===== config.mk =====
export PLATFORM = asap7
export DESIGN_NAME = mc_sequencer
export DESIGN_NICKNAME = d
export VERILOG_FILES = /design/src/rtl/mc_pkg.sv /design/src/rtl/mc_opcode_decode.sv /design/src/rtl/mc_sequencer.sv
export SDC_FILE = /design/constraint.sdc
export NUM_CORES = 1
export LEC_CHECK = 0
export BUFFER_PORTS_ARGS = -buffer_cell BUFx3_ASAP7_75t_R
export CORE_ASPECT_RATIO = 0.9
export CORE_UTILIZATION = 30
export CORNER = WC
export DETAILED_ROUTE_END_ITERATION = 12
export HOLD_SLACK_MARGIN = 8.0
export PLACE_DENSITY_LB_ADDON = 0.12
export SYNTH_ARGS = -nofsm -noshare
export SYNTH_HDL_FRONTEND = slang
export SYNTH_SLANG_ARGS = --single-unit

===== constraint.sdc =====
# times in ps, capacitances in fF
create_clock -name clk -period 970 [get_ports clk]
set_input_delay 97 -clock clk [delete_from_list [all_inputs] [get_ports clk]]
set_output_delay 97 -clock clk [all_outputs]
set_load 1 [all_outputs]

===== src/rtl/mc_pkg.sv =====
`default_nettype none
// +----------------------------------------------------------------------+
// | Module   : mc_pkg                                                    |
// | Brief    : Shared opcodes, strobe indices, sequencer state encoding  |
// |            and the memory-reference classifier for mc_sequencer.     |
// | Revision : 1.0  initial release                                      |
// +----------------------------------------------------------------------+
package mc_pkg;

   localparam int DATA_W = 8;
   localparam int ADDR_W = 8;

   // Opcode field IR[7:4]
   localparam logic [3:0] OP_NOP = 4'h0;
   localparam logic [3:0] OP_AND = 4'h1;
   localparam logic [3:0] OP_ADD = 4'h2;
   localparam logic [3:0] OP_LDA = 4'h3;
   localparam logic [3:0] OP_STA = 4'h4;
   localparam logic [3:0] OP_BUN = 4'h5;
   localparam logic [3:0] OP_CMA = 4'h9;
   localparam logic [3:0] OP_CIR = 4'hA;
   localparam logic [3:0] OP_CIL = 4'hB;
   localparam logic [3:0] OP_CLE = 4'hC;
   localparam logic [3:0] OP_HLT = 4'hF;

   // Bit positions inside the ALU strobe vector
   localparam int STB_W   = 6;
   localparam int STB_AND = 0;
   localparam int STB_ADD = 1;
   localparam int STB_LDA = 2;
   localparam int STB_CMA = 3;
   localparam int STB_CIR = 4;
   localparam int STB_CIL = 5;

   typedef enum logic [3:0] {
      ST_IDLE = 4'd0,
      ST_F0   = 4'd1,
      ST_F1   = 4'd2,
      ST_A0   = 4'd3,
      ST_A1   = 4'd4,
      ST_R0   = 4'd5,
      ST_R1   = 4'd6,
      ST_EXEC = 4'd7,
      ST_ST   = 4'd8,
      ST_HALT = 4'd9
   } state_e;

   // Memory-reference instructions (AND..BUN) carry a second operand byte
   function automatic logic is_memref(input logic [3:0] opcode);
      return (opcode >= OP_AND) && (opcode <= OP_BUN);
   endfunction

endpackage
`default_nettype wire


===== src/rtl/mc_opcode_decode.sv =====
`default_nettype none
// +----------------------------------------------------------------------+
// | Module   : mc_opcode_decode                                          |
// | Brief    : Combinational opcode decode: memory-reference flag, ALU   |
// |            strobe vector and HLT/CLE/BUN/STA control flags.          |
// | Revision : 1.0  initial release                                      |
// +----------------------------------------------------------------------+
module mc_opcode_decode
   import mc_pkg::*;
(
   input  logic [3:0]       opcode,
   output logic             memref,
   output logic [STB_W-1:0] stb,
   output logic             hlt,
   output logic             cle,
   output logic             bun,
   output logic             sta
);

   // Undefined opcodes fall to the default arm and decode as NOP
   always_comb begin
      memref = is_memref(opcode);
      stb    = '0;
      hlt    = 1'b0;
      cle    = 1'b0;
      bun    = 1'b0;
      sta    = 1'b0;
      case (opcode)
         OP_AND:  stb[STB_AND] = 1'b1;
         OP_ADD:  stb[STB_ADD] = 1'b1;
         OP_LDA:  stb[STB_LDA] = 1'b1;
         OP_CMA:  stb[STB_CMA] = 1'b1;
         OP_CIR:  stb[STB_CIR] = 1'b1;
         OP_CIL:  stb[STB_CIL] = 1'b1;
         OP_STA:  sta = 1'b1;
         OP_BUN:  bun = 1'b1;
         OP_CLE:  cle = 1'b1;
         OP_HLT:  hlt = 1'b1;
         OP_NOP:  ;
         default: ;
      endcase
   end

endmodule
`default_nettype wire


===== src/rtl/mc_sequencer.sv =====
`default_nettype none
// +----------------------------------------------------------------------+
// | Module   : mc_sequencer                                              |
// | Brief    : Instruction sequencer and register holder (PC/AR/IR/DR/   |
// |            AC/E) for the 8-bit microcomputer; drives the external    |
// |            ALU through one-hot operation strobes.                    |
// | Revision : 1.0  initial release                                      |
// +----------------------------------------------------------------------+
module mc_sequencer
   import mc_pkg::*;
(
   input  logic              clk,
   input  logic              rst,
   input  logic              start,
   output logic [ADDR_W-1:0] mem_addr,
   output logic              mem_rd,
   input  logic [DATA_W-1:0] mem_rdata,
   output logic              mem_we,
   output logic [DATA_W-1:0] mem_wdata,
   output logic              and_op,
   output logic              add_op,
   output logic              lda_op,
   output logic              cma_op,
   output logic              cir_op,
   output logic              cil_op,
   output logic [DATA_W-1:0] alu_ac,
   output logic [DATA_W-1:0] alu_dr,
   output logic              alu_e,
   output logic              alu_cin,
   input  logic [DATA_W-1:0] alu_data,
   input  logic              alu_cout,
   output logic [ADDR_W-1:0] pc,
   output logic              halted
);

   state_e            state_q, state_d;
   logic [ADDR_W-1:0] pc_q, pc_d;
   logic [ADDR_W-1:0] ar_q, ar_d;
   // Only the opcode nibble of IR is architecturally meaningful; the low
   // nibble is ignored by every instruction, so it is not stored.
   logic [3:0]        ir_q, ir_d;
   logic [DATA_W-1:0] dr_q, dr_d;
   logic [DATA_W-1:0] ac_q, ac_d;
   logic              e_q, e_d;

   logic [3:0]        w_dec_op;
   logic              w_dec_memref;
   logic [STB_W-1:0]  w_dec_stb;
   logic              w_dec_hlt;
   logic              w_dec_cle;
   logic              w_dec_bun;
   logic              w_dec_sta;
   logic [STB_W-1:0]  w_stb;

   // In F1 the opcode is still on the memory bus (IR loads on that edge),
   // so the decoder looks at mem_rdata there and at IR everywhere else.
   assign w_dec_op = (state_q == ST_F1) ? mem_rdata[7:4] : ir_q;

   mc_opcode_decode u_decode (
      .opcode (w_dec_op),
      .memref (w_dec_memref),
      .stb    (w_dec_stb),
      .hlt    (w_dec_hlt),
      .cle    (w_dec_cle),
      .bun    (w_dec_bun),
      .sta    (w_dec_sta)
   );

   // Next-state, register updates and memory/strobe outputs per state
   always_comb begin
      state_d  = state_q;
      pc_d     = pc_q;
      ar_d     = ar_q;
      ir_d     = ir_q;
      dr_d     = dr_q;
      ac_d     = ac_q;
      e_d      = e_q;
      mem_addr = pc_q;
      mem_rd   = 1'b0;
      mem_we   = 1'b0;
      w_stb    = '0;
      case (state_q)
         ST_IDLE: begin
            if (start) begin
               state_d = ST_F0;
            end
         end
         ST_F0: begin
            mem_rd  = 1'b1;
            state_d = ST_F1;
         end
         ST_F1: begin
            ir_d    = mem_rdata[7:4];
            pc_d    = pc_q + 8'd1;
            state_d = w_dec_memref ? ST_A0 : ST_EXEC;
         end
         ST_A0: begin
            mem_rd  = 1'b1;
            state_d = ST_A1;
         end
         ST_A1: begin
            ar_d = mem_rdata;
            if (w_dec_bun) begin
               pc_d    = mem_rdata;
               state_d = ST_F0;
            end else if (w_dec_sta) begin
               pc_d    = pc_q + 8'd1;
               state_d = ST_ST;
            end else begin
               pc_d    = pc_q + 8'd1;
               state_d = ST_R0;
            end
         end
         ST_R0: begin
            mem_addr = ar_q;
            mem_rd   = 1'b1;
            state_d  = ST_R1;
         end
         ST_R1: begin
            dr_d    = mem_rdata;
            state_d = ST_EXEC;
         end
         ST_EXEC: begin
            w_stb = w_dec_stb;
            // AC only takes the ALU result when an ALU operation is issued
            if (|w_dec_stb) begin
               ac_d = alu_data;
            end
            if (w_dec_stb[STB_ADD]) begin
               e_d = alu_cout;
            end else if (w_dec_stb[STB_CIR]) begin
               e_d = ac_q[0];
            end else if (w_dec_stb[STB_CIL]) begin
               e_d = ac_q[7];
            end else if (w_dec_cle) begin
               e_d = 1'b0;
            end
            state_d = w_dec_hlt ? ST_HALT : ST_F0;
         end
         ST_ST: begin
            mem_addr = ar_q;
            mem_we   = 1'b1;
            state_d  = ST_F0;
         end
         ST_HALT: begin
            state_d = ST_HALT;
         end
         default: begin
            state_d = ST_IDLE;
         end
      endcase
   end

   // State and architectural registers, synchronous reset
   always_ff @(posedge clk) begin
      if (rst) begin
         state_q <= ST_IDLE;
         pc_q    <= '0;
         ar_q    <= '0;
         ir_q    <= '0;
         dr_q    <= '0;
         ac_q    <= '0;
         e_q     <= 1'b0;
      end else begin
         state_q <= state_d;
         pc_q    <= pc_d;
         ar_q    <= ar_d;
         ir_q    <= ir_d;
         dr_q    <= dr_d;
         ac_q    <= ac_d;
         e_q     <= e_d;
      end
   end

   assign and_op    = w_stb[STB_AND];
   assign add_op    = w_stb[STB_ADD];
   assign lda_op    = w_stb[STB_LDA];
   assign cma_op    = w_stb[STB_CMA];
   assign cir_op    = w_stb[STB_CIR];
   assign cil_op    = w_stb[STB_CIL];

   assign mem_wdata = ac_q;
   assign alu_ac    = ac_q;
   assign alu_dr    = dr_q;
   assign alu_e     = e_q;
   assign alu_cin   = 1'b0;
   assign pc        = pc_q;
   assign halted    = (state_q == ST_HALT);

endmodule
`default_nettype wire


===== asap7_excerpts/config.mk =====
# Excerpt of asap7/config.mk
# A value set with ?= is a default, which the design's own settings replace.
export DONT_USE_CELLS          = *x1p*_ASAP7* *xp*_ASAP7*
export DONT_USE_CELLS          += SDF* ICG*
export IO_PLACER_H             ?= M4
export IO_PLACER_V             ?= M5
export PLACE_DENSITY ?= 0.60
export MIN_ROUTING_LAYER       ?= M2
export MIN_CLK_ROUTING_LAYER   ?= M4
export MAX_ROUTING_LAYER       ?= M7

===== asap7_excerpts/tech.lef =====
# Excerpt of asap7/lef/asap7_tech_1x_201209.lef
LAYER M1
  TYPE ROUTING ;
  DIRECTION VERTICAL ;
  PITCH 0.036 ;
  WIDTH 0.018 ;
END M1
LAYER M2
  TYPE ROUTING ;
  DIRECTION HORIZONTAL ;
  WIDTH 0.018 ;
  PITCH 0.045 0.036 ;
END M2
LAYER M3
  TYPE ROUTING ;
  DIRECTION VERTICAL ;
  PITCH 0.036 ;
  WIDTH 0.018 ;
END M3
LAYER M4
  TYPE ROUTING ;
  DIRECTION HORIZONTAL ;
  PITCH 0.048 ;
  WIDTH 0.024 ;
END M4
LAYER M5
  TYPE ROUTING ;
  DIRECTION VERTICAL ;
  PITCH 0.048 ;
  WIDTH 0.024 ;
END M5
LAYER M6
  TYPE ROUTING ;
  DIRECTION HORIZONTAL ;
  PITCH 0.064 ;
  WIDTH 0.032 ;
END M6
LAYER M7
  TYPE ROUTING ;
  DIRECTION VERTICAL ;
  PITCH 0.064 ;
  WIDTH 0.032 ;
  TYPE ROUTING ;
  DIRECTION VERTICAL ;
END M7
# Excerpt of asap7/lef/asap7sc7p5t_28_R_1x_220121a.lef
SITE asap7sc7p5t
  CLASS CORE ;
  SIZE 0.054 BY 0.270 ;
END asap7sc7p5t

===== asap7_excerpts/setRC.tcl =====
# Excerpt of asap7/setRC.tcl
# Resistance in kohm and capacitance in fF, per um of wire. Final timing uses extracted values instead.
set_layer_rc -layer M2 -resistance 4.62311E-02 -capacitance 1.84542E-01
set_layer_rc -layer M3 -resistance 3.63251E-02 -capacitance 1.53955E-01
set_layer_rc -layer M4 -resistance 2.03083E-02 -capacitance 1.89434E-01
set_layer_rc -layer M5 -resistance 1.93005E-02 -capacitance 1.71593E-01
set_layer_rc -layer M6 -resistance 1.18619E-02 -capacitance 1.76146E-01
set_layer_rc -layer M7 -resistance 1.25311E-02 -capacitance 1.47030E-01
set_wire_rc -signal -resistance 3.23151E-02 -capacitance 1.73323E-01
set_wire_rc -clock -resistance 5.13971E-02 -capacitance 1.44549E-01

===== asap7_excerpts/cells.lib =====
/* Excerpt of the cell library that the flow read, with its values unchanged. It holds, for a
   selection of cell families, the type with the most instances after synthesis. It also covers part
   of the worst setup path after synthesis. Delay tables are given for some arcs of that path, cut
   to the rows and columns near its slews and loads. All files have the units and conditions of the
   first. Other cells, attributes and tables are omitted. */
/* asap7/lib/NLDM/asap7sc7p5t_INVBUF_RVT_SS_nldm_220122.lib.gz */
library (asap7sc7p5t_INVBUF_RVT_SS_nldm_211120) {
  delay_model : table_lookup;
  capacitive_load_unit (1,ff);
  leakage_power_unit : "1pW";
  time_unit : "1ps";
  voltage_unit : "1V";
  nom_temperature : 100;
  nom_voltage : 0.63;
  operating_conditions (PVT_0P63V_100C) {
    process : 1;
    temperature : 100;
    voltage : 0.63;
  }
  lu_table_template (delay_template_7x7_x1) {
    variable_1 : input_net_transition;
    variable_2 : total_output_net_capacitance;
  }
  cell (BUFx2_ASAP7_75t_R) {
    area : 0.0729;
    leakage_power () {
      value : 1885.9;
    }
    pin (Y) {
      direction : output;
      function : "A";
      max_capacitance : 92.16;
      timing () {
        related_pin : "A";
        timing_sense : positive_unate;
        timing_type : combinational;
        cell_rise (delay_template_7x7_x1) {
          index_1 ("5, 10, 20, 40, 80");
          index_2 ("5.76, 11.52, 23.04");
          values ( \
            "39.3654, 58.0474, 95.0163", \
            "41.1868, 59.9505, 96.839", \
            "44.8399, 63.53, 100.531", \
            "51.6744, 70.2806, 107.291", \
            "62.1418, 80.8792, 117.768" \
          );
        }
        cell_fall (delay_template_7x7_x1) {
          index_1 ("40, 80");
          index_2 ("5.76, 11.52");
          values ( \
            "52.5143, 66.8659", \
            "64.2226, 78.8034" \
          );
        }
      }
    }
    pin (A) {
      direction : input;
      capacitance : 0.5065;
    }
  }
  cell (INVx1_ASAP7_75t_R) {
    area : 0.04374;
    leakage_power () {
      value : 707.158;
    }
    pin (Y) {
      direction : output;
      function : "!A";
      max_capacitance : 46.08;
      timing () {
        related_pin : "A";
        timing_sense : negative_unate;
        timing_type : combinational;
        cell_rise (delay_template_7x7_x1) {
          index_1 ("10, 20, 40");
          index_2 ("1.44, 2.88");
          values ( \
            "16.4251, 25.6911", \
            "20.0288, 29.3156", \
            "26.8262, 36.9058" \
          );
        }
      }
    }
    pin (A) {
      direction : input;
      capacitance : 0.578766;
    }
  }
}
/* asap7/lib/NLDM/asap7sc7p5t_OA_RVT_SS_nldm_211120.lib.gz */
library (asap7sc7p5t_OA_RVT_SS_nldm_211120) {
  lu_table_template (delay_template_7x7_x1) {
    variable_1 : input_net_transition;
    variable_2 : total_output_net_capacitance;
  }
  cell (OA21x2_ASAP7_75t_R) {
    area : 0.10206;
    pin (Y) {
      direction : output;
      function : "(A1 * B) + (A2 * B)";
      max_capacitance : 92.16;
      timing () {
        related_pin : "A1";
        timing_sense : positive_unate;
        timing_type : combinational;
        cell_rise (delay_template_7x7_x1) {
          index_1 ("5, 10, 20");
          index_2 ("1.44, 2.88");
          values ( \
            "30.1973, 35.9995", \
            "31.7284, 37.5386", \
            "35.1807, 40.9632" \
          );
        }
      }
    }
    pin (A1) {
      direction : input;
      capacitance : 0.513005;
    }
    pin (A2) {
      direction : input;
      capacitance : 0.542924;
    }
    pin (B) {
      direction : input;
      capacitance : 0.531608;
    }
  }
}
/* asap7/lib/NLDM/asap7sc7p5t_SEQ_RVT_SS_nldm_220123.lib */
library (asap7sc7p5t_SEQ_RVT_SS_nldm_220123) {
  lu_table_template (delay_template_7x7) {
    variable_1 : input_net_transition;
    variable_2 : total_output_net_capacitance;
  }
  cell (DFFHQNx1_ASAP7_75t_R) {
    area : 0.2916;
    leakage_power () {
      value : 3148.24;
    }
    pin (QN) {
      direction : output;
      function : "IQN";
      max_capacitance : 46.08;
      timing () {
        related_pin : "CLK";
        timing_sense : non_unate;
        timing_type : rising_edge;
        cell_fall (delay_template_7x7) {
          index_1 ("5, 10, 20");
          index_2 ("1.44, 2.88, 5.76");
          values ( \
            "77.2515, 90.3294, 109.369", \
            "79.0601, 92.1511, 111.196", \
            "82.6789, 95.7604, 114.813" \
          );
        }
      }
    }
    pin (CLK) {
      direction : input;
      capacitance : 0.446638;
    }
    pin (D) {
      direction : input;
      capacitance : 0.524726;
    }
    ff (IQN,IQNN) {
      clocked_on : "CLK";
      next_state : "!D";
    }
  }
}
/* asap7/lib/NLDM/asap7sc7p5t_SIMPLE_RVT_SS_nldm_211120.lib.gz */
library (asap7sc7p5t_SIMPLE_RVT_SS_nldm_211120) {
  lu_table_template (delay_template_7x7_x1) {
    variable_1 : input_net_transition;
    variable_2 : total_output_net_capacitance;
  }
  cell (AND3x1_ASAP7_75t_R) {
    area : 0.08748;
    pin (Y) {
      direction : output;
      function : "(A * B * C)";
      max_capacitance : 46.08;
      timing () {
        related_pin : "B";
        timing_sense : positive_unate;
        timing_type : combinational;
        cell_rise (delay_template_7x7_x1) {
          index_1 ("20, 40");
          index_2 ("0.72, 1.44");
          values ( \
            "37.3614, 43.2361", \
            "42.0792, 47.922" \
          );
        }
      }
    }
    pin (A) {
      direction : input;
      capacitance : 0.548668;
    }
    pin (B) {
      direction : input;
      capacitance : 0.511133;
    }
    pin (C) {
      direction : input;
      capacitance : 0.510343;
    }
  }
  cell (NAND2x1_ASAP7_75t_R) {
    area : 0.08748;
    leakage_power () {
      value : 1019.9;
    }
    pin (Y) {
      direction : output;
      function : "(!A) + (!B)";
      max_capacitance : 46.08;
      timing () {
        related_pin : "B";
        timing_sense : negative_unate;
        timing_type : combinational;
        cell_fall (delay_template_7x7_x1) {
          index_1 ("40, 80");
          index_2 ("0.72, 1.44, 2.88");
          values ( \
            "17.6222, 22.6604, 30.5918", \
            "22.5577, 29.4689, 40.4363" \
          );
        }
      }
    }
    pin (A) {
      direction : input;
      capacitance : 0.924899;
    }
    pin (B) {
      direction : input;
      capacitance : 0.924444;
    }
  }
}

# == After elaboration in Yosys (flattened, before gate mapping) ==
# Cells that the tools add are included.
# W data, S select, Z words.
# word_totals
reg_bits,41
word_cells,66
in_bits,20
# classes
muxes,27
eq_ne,20
n_addsub,1
n_reduce_logical,9
n_lt_le_gt_ge,2
# op_table
op,n
$pmux W4 S10,1
$eq A4 B4 Y1 const B,7
$eq A4 B3 Y1 const B,6
$mux W4,5
$eq A4 B2 Y1 const B,4
$mux W1,16
$mux W8,2
$pmux W8 S2,1
$add A8 B1 Y8 const B,1
$eq A4 B1 Y1 const B,2
$mux W6,1
$reduce_or A6 Y1,1
$ge A4 B1 Y1 const B,1
$le A4 B3 Y1 const B,1
$logic_not A4 Y1,1
$reduce_and A2 Y1,2
$reduce_bool A4 Y1,1
$mux W3,1
$reduce_or A3 Y1,1
$ne A2 B2 Y1 const B,1
$reduce_bool A2 Y1,1
$reduce_or A2 Y1,1
$logic_and A1 B1 Y1,1

# == Longest topological paths before layout ==
# depth
depth_word,8
depth_mapped,10
depth_no_buf,6

# == Hierarchy ==
# Synthesis repeated with hierarchy kept, for this count alone.
# hier_totals
hier_cells,332
area_unflattened_um2,39.526
# by_module_without_submodules
module,cells_per_inst,area_each_um2,seq_area_each_um2,n_inst
mc_sequencer,311,37.121,11.956,1
mc_opcode_decode,21,2.406,0.000,1

# == Worst setup path before layout ==
# Ideal clock, no wire load.
# synth_timing
path_kind,reg-to-output
from,register state_q[2]
to,output port mem_addr[5]
slack_ps,488.7
t_arrival_ps,384.3
stages_incl_launch_ff,9
n_path_buf,3
path_cell_list,DFFHQNx1 -> BUFx2 -> INVx1 -> AND3x1 -> OA21x2 -> BUFx2 -> BUFx2 -> NAND2x1 -> OA21x2
# synth_between
elab_chain_cells,3
# synth_rtl
element,line,text
"start, declared",mc_sequencer.sv:36,"state_e state_q, state_d;"
"start signal, assigned",mc_sequencer.sv:165,state_q <= state_d;
$eq A4 B4 Y1 or $eq A4 B3 Y1 (tied branches),mc_sequencer.sv:82,case (state_q)
$reduce_or A2 Y1 (no source line) (*),-,
$mux W8 (*),mc_sequencer.sv:82,
"end, declared",mc_sequencer.sv:15,"output logic [ADDR_W-1:0] mem_addr,"
# Every way passes the cells marked *; elsewhere a longest branch is shown, timed or not.

# == Worst setup path after layout ==
# layout_timing
from,register state_q[3]
to,output port add_op
# layout_between
elab_chain_cells,5
# layout_rtl
element,line,text
$eq A4 B2 Y1,mc_sequencer.sv:57,assign w_dec_op = (state_q == ST_F1) ? mem_rdata[7:4] : ir_q;
$mux W4,-,
$eq A4 B2 Y1,mc_opcode_decode.sv:28,case (opcode)
$mux W1,mc_opcode_decode.sv:28,
$mux W6 (*),mc_sequencer.sv:82,
"end, declared",mc_sequencer.sv:21,"output logic add_op,"
# Marked as above.

# == The excerpt's cells in the synthesized netlist ==
# synth_cells_by_type
lib_cell,n,area_um2
BUFx2,51,3.718
NAND2x1,43,3.762
INVx1,42,1.837
DFFHQNx1,41,11.956
OA21x2,23,2.347
AND3x1,10,0.875
types not in the excerpt (24),131,14.041
total,341,38.535

# == Cell delays on the worst setup path before layout ==
# Ideal clock, no wire load.
# synth_path_start
path_kind,reg-to-output
launch_clock_arrival_ps,0.0
# synth_arcs
lib_cell,arc,edge_in_out,input_transition_ps,fanout,output_load_fF,arc_delay_ps,t_out_ps
DFFHQNx1,CLK to QN,rise to fall,0.0,3,2.33,83.5,83.5
BUFx2,A to Y,fall to fall,49.3,10,5.93,55.7,139.2
INVx1,A to Y,fall to rise,36.9,4,2.03,29.8,169.0
AND3x1,B to Y,rise to rise,37.9,1,0.51,39.9,208.9
OA21x2,A1 to Y,rise to rise,17.9,1,0.51,30.7,239.6
BUFx2,A to Y,rise to rise,13.5,7,6.05,43.4,283.0
BUFx2,A to Y,rise to rise,48.3,10,6.19,55.3,338.3
NAND2x1,B to Y,rise to fall,49.7,1,0.53,17.3,355.6
OA21x2,B to Y,fall to fall,19.1,1,1.00,28.7,384.3
# synth_capture
t_arrival_ps,384.3
required_ps,873.0
slack_ps,488.7

==> summary.md <==
| Metric | Value |
|---|---|
| Status | `complete, no violations` |
| Worst relative slew slack | `0.2420` |
| Port bufs | `69` |
| XOR/XNOR share of the synthesized area | `0.01249` |
| Die Area | `177.8 sq um` |
| Largest cells by area after synthesis | `DFFHQNx1 (31%), OA211x2 (10%), NAND2x1 (9.8%)` |
| Core area | `125.1 sq um` |
| M4 wire length | `around 74 um` |
| Mapped Cells | `~340` |
| Largest family of logic cells by synthesized area | `simple AND/OR/NAND/NOR gates` |
| Crit start category | `flop` |
| Worst setup EP type | `output port` |
| Clock root cell | `BUFx4` |
| Static Leakage | `between 600 and 700 nW` |
| Wirelength per Cell | `1.943 um` |
| CP required | `873 ps` |
| CTS Hold Buffers Added | `0` |
| Multi-input gate area | `20.11 sq um` |
| Simple-Gate Fraction of Synth Area | `0.2811` |
| Netlist Area Pre-Place | `38.54 sq um` |
| Buf/Inv on CP | `2` |
| P&R area growth vs syn | `11.84%` |
| Worst Path Max Fanout | `15` |
| CP Cell Sequence | `INVx1 > OR3x1 > AOI21x1 > NOR2x1 > AND2x2 > BUFx3` |
| Initial DRC Count | `62` |
| WL final | `851 um` |
| Global-route wire length before repair | `1321 um` |
| Post-CTS setup buffer count | `0` |
| Max incr delay on CP | `145 ps` |
| Vias per cell | `6.454` |
| Std cell rows | `39` |
| CTS tree | `built` |
| Measured slew at the worst slew-check pin | `242.5 ps` |
| Die W | `13.95 um` |
| Drt pass-1 iters | `3` |
| TritonCTS sink count | `between 40 and 50` |
| H-Tree Depth | `2` |
| Top-area cell type share of the netlist area | `0.3103` |
| RSZ-0062 raised after global routing | `no` |
| Sequential-to-total area share from yosys stat | `0.3103` |
| VDD IR max | `0.6889 mV` |
| Synth cell types | `30` |
| Final Total Pwr | `0.0001510 W` |
| Vias in the first global route | `~2600` |
| Max clock buf depth | `2` |
| Clock latency on the worst-skew pair | `82 ps` |
| FILL cells | `632` |
| CTS resizes | `0` |
| Dpl cells | `430` |
| Share of cells above drive strength 1 | `0.4306` |
| Total negative slack | `0 ps` |
| Fin crit share | `0.7031` |
| Period minus WS final | `682.0 ps` |
| Adder-cell share of the synthesized area | `0` |
| Routability cong. | `0.5169` |
| Total gr overflow | `0` |
| Compound-cell area share of the yosys netlist | `0.2281` |
| CTS buffer count | `5` |
| PwrDens | `3504 mW/mm^2` |
| Maxcap violations | `0` |
| Synth area leader | `DFFHQNx1` |
| Hold Path Class | `in2reg` |
| Detail Route M3 WL | `344 um` |
| Initial Utilization | `0.3080` |
| Count of pins over their slew limit | `0` |
| Max layer used | `M5` |
| Hold Fails Final Rpt | `0` |
| WS Path Type | `reg2out` |
| Arrival time worst endpoint | `585 ps` |
| Reg clk slew, reported paths | `37 ps` |
| FF/Latch Area | `11.96 sq um` |
| Die H | `12.75 um` |
| Final cell count without fillers | `around 440` |
| Synthesized flop and latch total | `41` |
| Largest net degree at the start of global routing | `44` |
| Vias | `2827` |
| Total track usage | `0.05798` |
| Final setup violation count | `0` |
| Synth Area per Inst | `0.1130 sq um` |
| M2 WL | `403 um` |
| Crit path max-delay family | `simple AND/OR/NAND/NOR gates` |
| Synth warnings | `1` |
| Nets | `roughly 380` |
| # IOs | `71` |
| Detailed Place HPWL | `around 630 um` |
| Mapped Nets | `around 360` |
| Diodes inserted | `0` |
| Fmax | `1466 MHz` |
| Routed Antenna Nets | `0` |
| DRC Markers | `0` |
| Layout Skew | `3.900 ps` |
| Critical-path top delay cell | `DFFHQNx1` |
Yosys cell counts, drive strengths merged:
cell type / number
BUF: 58
INV: 43
NAND2: 43
DFFHQN: 41
OA211: 34
OA21: 23
OR3: 13
AND2: 12
AND3: 11
OR4: 10
AND4: 9
NOR2: 9
AOI21: 6
OAI21: 6
AO21: 5
AND5: 3
OR2: 3
OR5: 3
AO221: 2
AOI211: 2
XOR2: 2
NOR3: 1
TIELO: 1
XNOR2: 1
path summary, 6_finish.rpt:
check | startpoint | endpoint | slack [ps] | depth (start not counted)
min | mem_rdata[2] | pc[2] | 50 | 3
min reg2reg | alu_e | alu_e | 105 | 2
max | state_q[3] | add_op | 288 | 6
max reg2reg | state_q[1] | pc[1] | 336 | 5
registers in the layout, summed over array words and instances, names as in the netlist:
register	cells
alu_e	1
alu_ac	8
ir_q	4
alu_dr	8
state_q	4
pc	8
ar_q	8
routing by layer:
layer  vias up  track usage
M7           -            0
M6           0            0
M5           0      0.01865
M4          33      0.02360
M3         142      0.09726
M2        1498       0.1471
M1        1154            -
where the power goes:
group	switching [W]	leakage (nW)	total (W)	internal (W)
clock network	0.0000132	12.1	0.0000231	0.00000988
logic	0.0000332	528	0.0000669	0.0000332
registers	0.00000957	106	0.0000610	0.0000513
total	0.0000560	646	0.000151	0.0000944
cell families (layout without fill, tap and decap cells):
kind of cell           after synthesis  after routing
XOR/XNOR                             3              3
AO/OA/AOI/OAI                       78             78
flip-flops                          41             41
buffers and inverters              101            120
AND/OR/NAND/NOR                    117            117
other                                1              1
layout make-up:
| type | count | area share |
|---|---|---|
| tie | 1 | 0.001015 |
| sequential | 41 | 0.2774 |
| clock inverter | 1 | 0.001691 |
| timing repair buffer | 69 | 0.1401 |
| tap | 78 | 0.05277 |
| clock buffer | 7 | 0.01624 |
| multi-input combinational | 198 | 0.4665 |
| inverter | 43 | 0.04432 |
through the flow:
step                hold WS [ps]  setup WS (ps)  utilization  area (sq um)
global placement           105.6          347.9       0.3383         42.33
detailed placement         107.3          340.1       0.3383         42.33
CTS                        48.01          286.8       0.3445         43.10
finish                     49.62          288.0       0.3445         43.10
global route               47.77          255.2       0.3445         43.10
floorplan                  100.8          488.7            -         38.53
placed cells by master (no fill, tap or decap), types with 5 or more instances in the layout:
cell,netlist,layout
AND2x2,11,11
AND3x1,10,10
OA211x2,34,34
NAND2x1,43,43
INVx1,42,41
AOI21x1,6,6
OA21x2,23,23
AND4x1,9,9
AO21x1,5,5
OR3x1,13,13
BUFx4,0,5
BUFx3,3,69
OR4x1,10,10
NOR2x1,9,9
DFFHQNx1,41,41
OAI21x1,6,6
worst register-to-register path, stage by stage (launching register included):
cell and delay [ps]:
DFFHQNx1 146, INVx1 82, OR4x1 152, OR3x1 118, OA211x2 87, AO221x1 47
(Power assumes the default switching activity.)
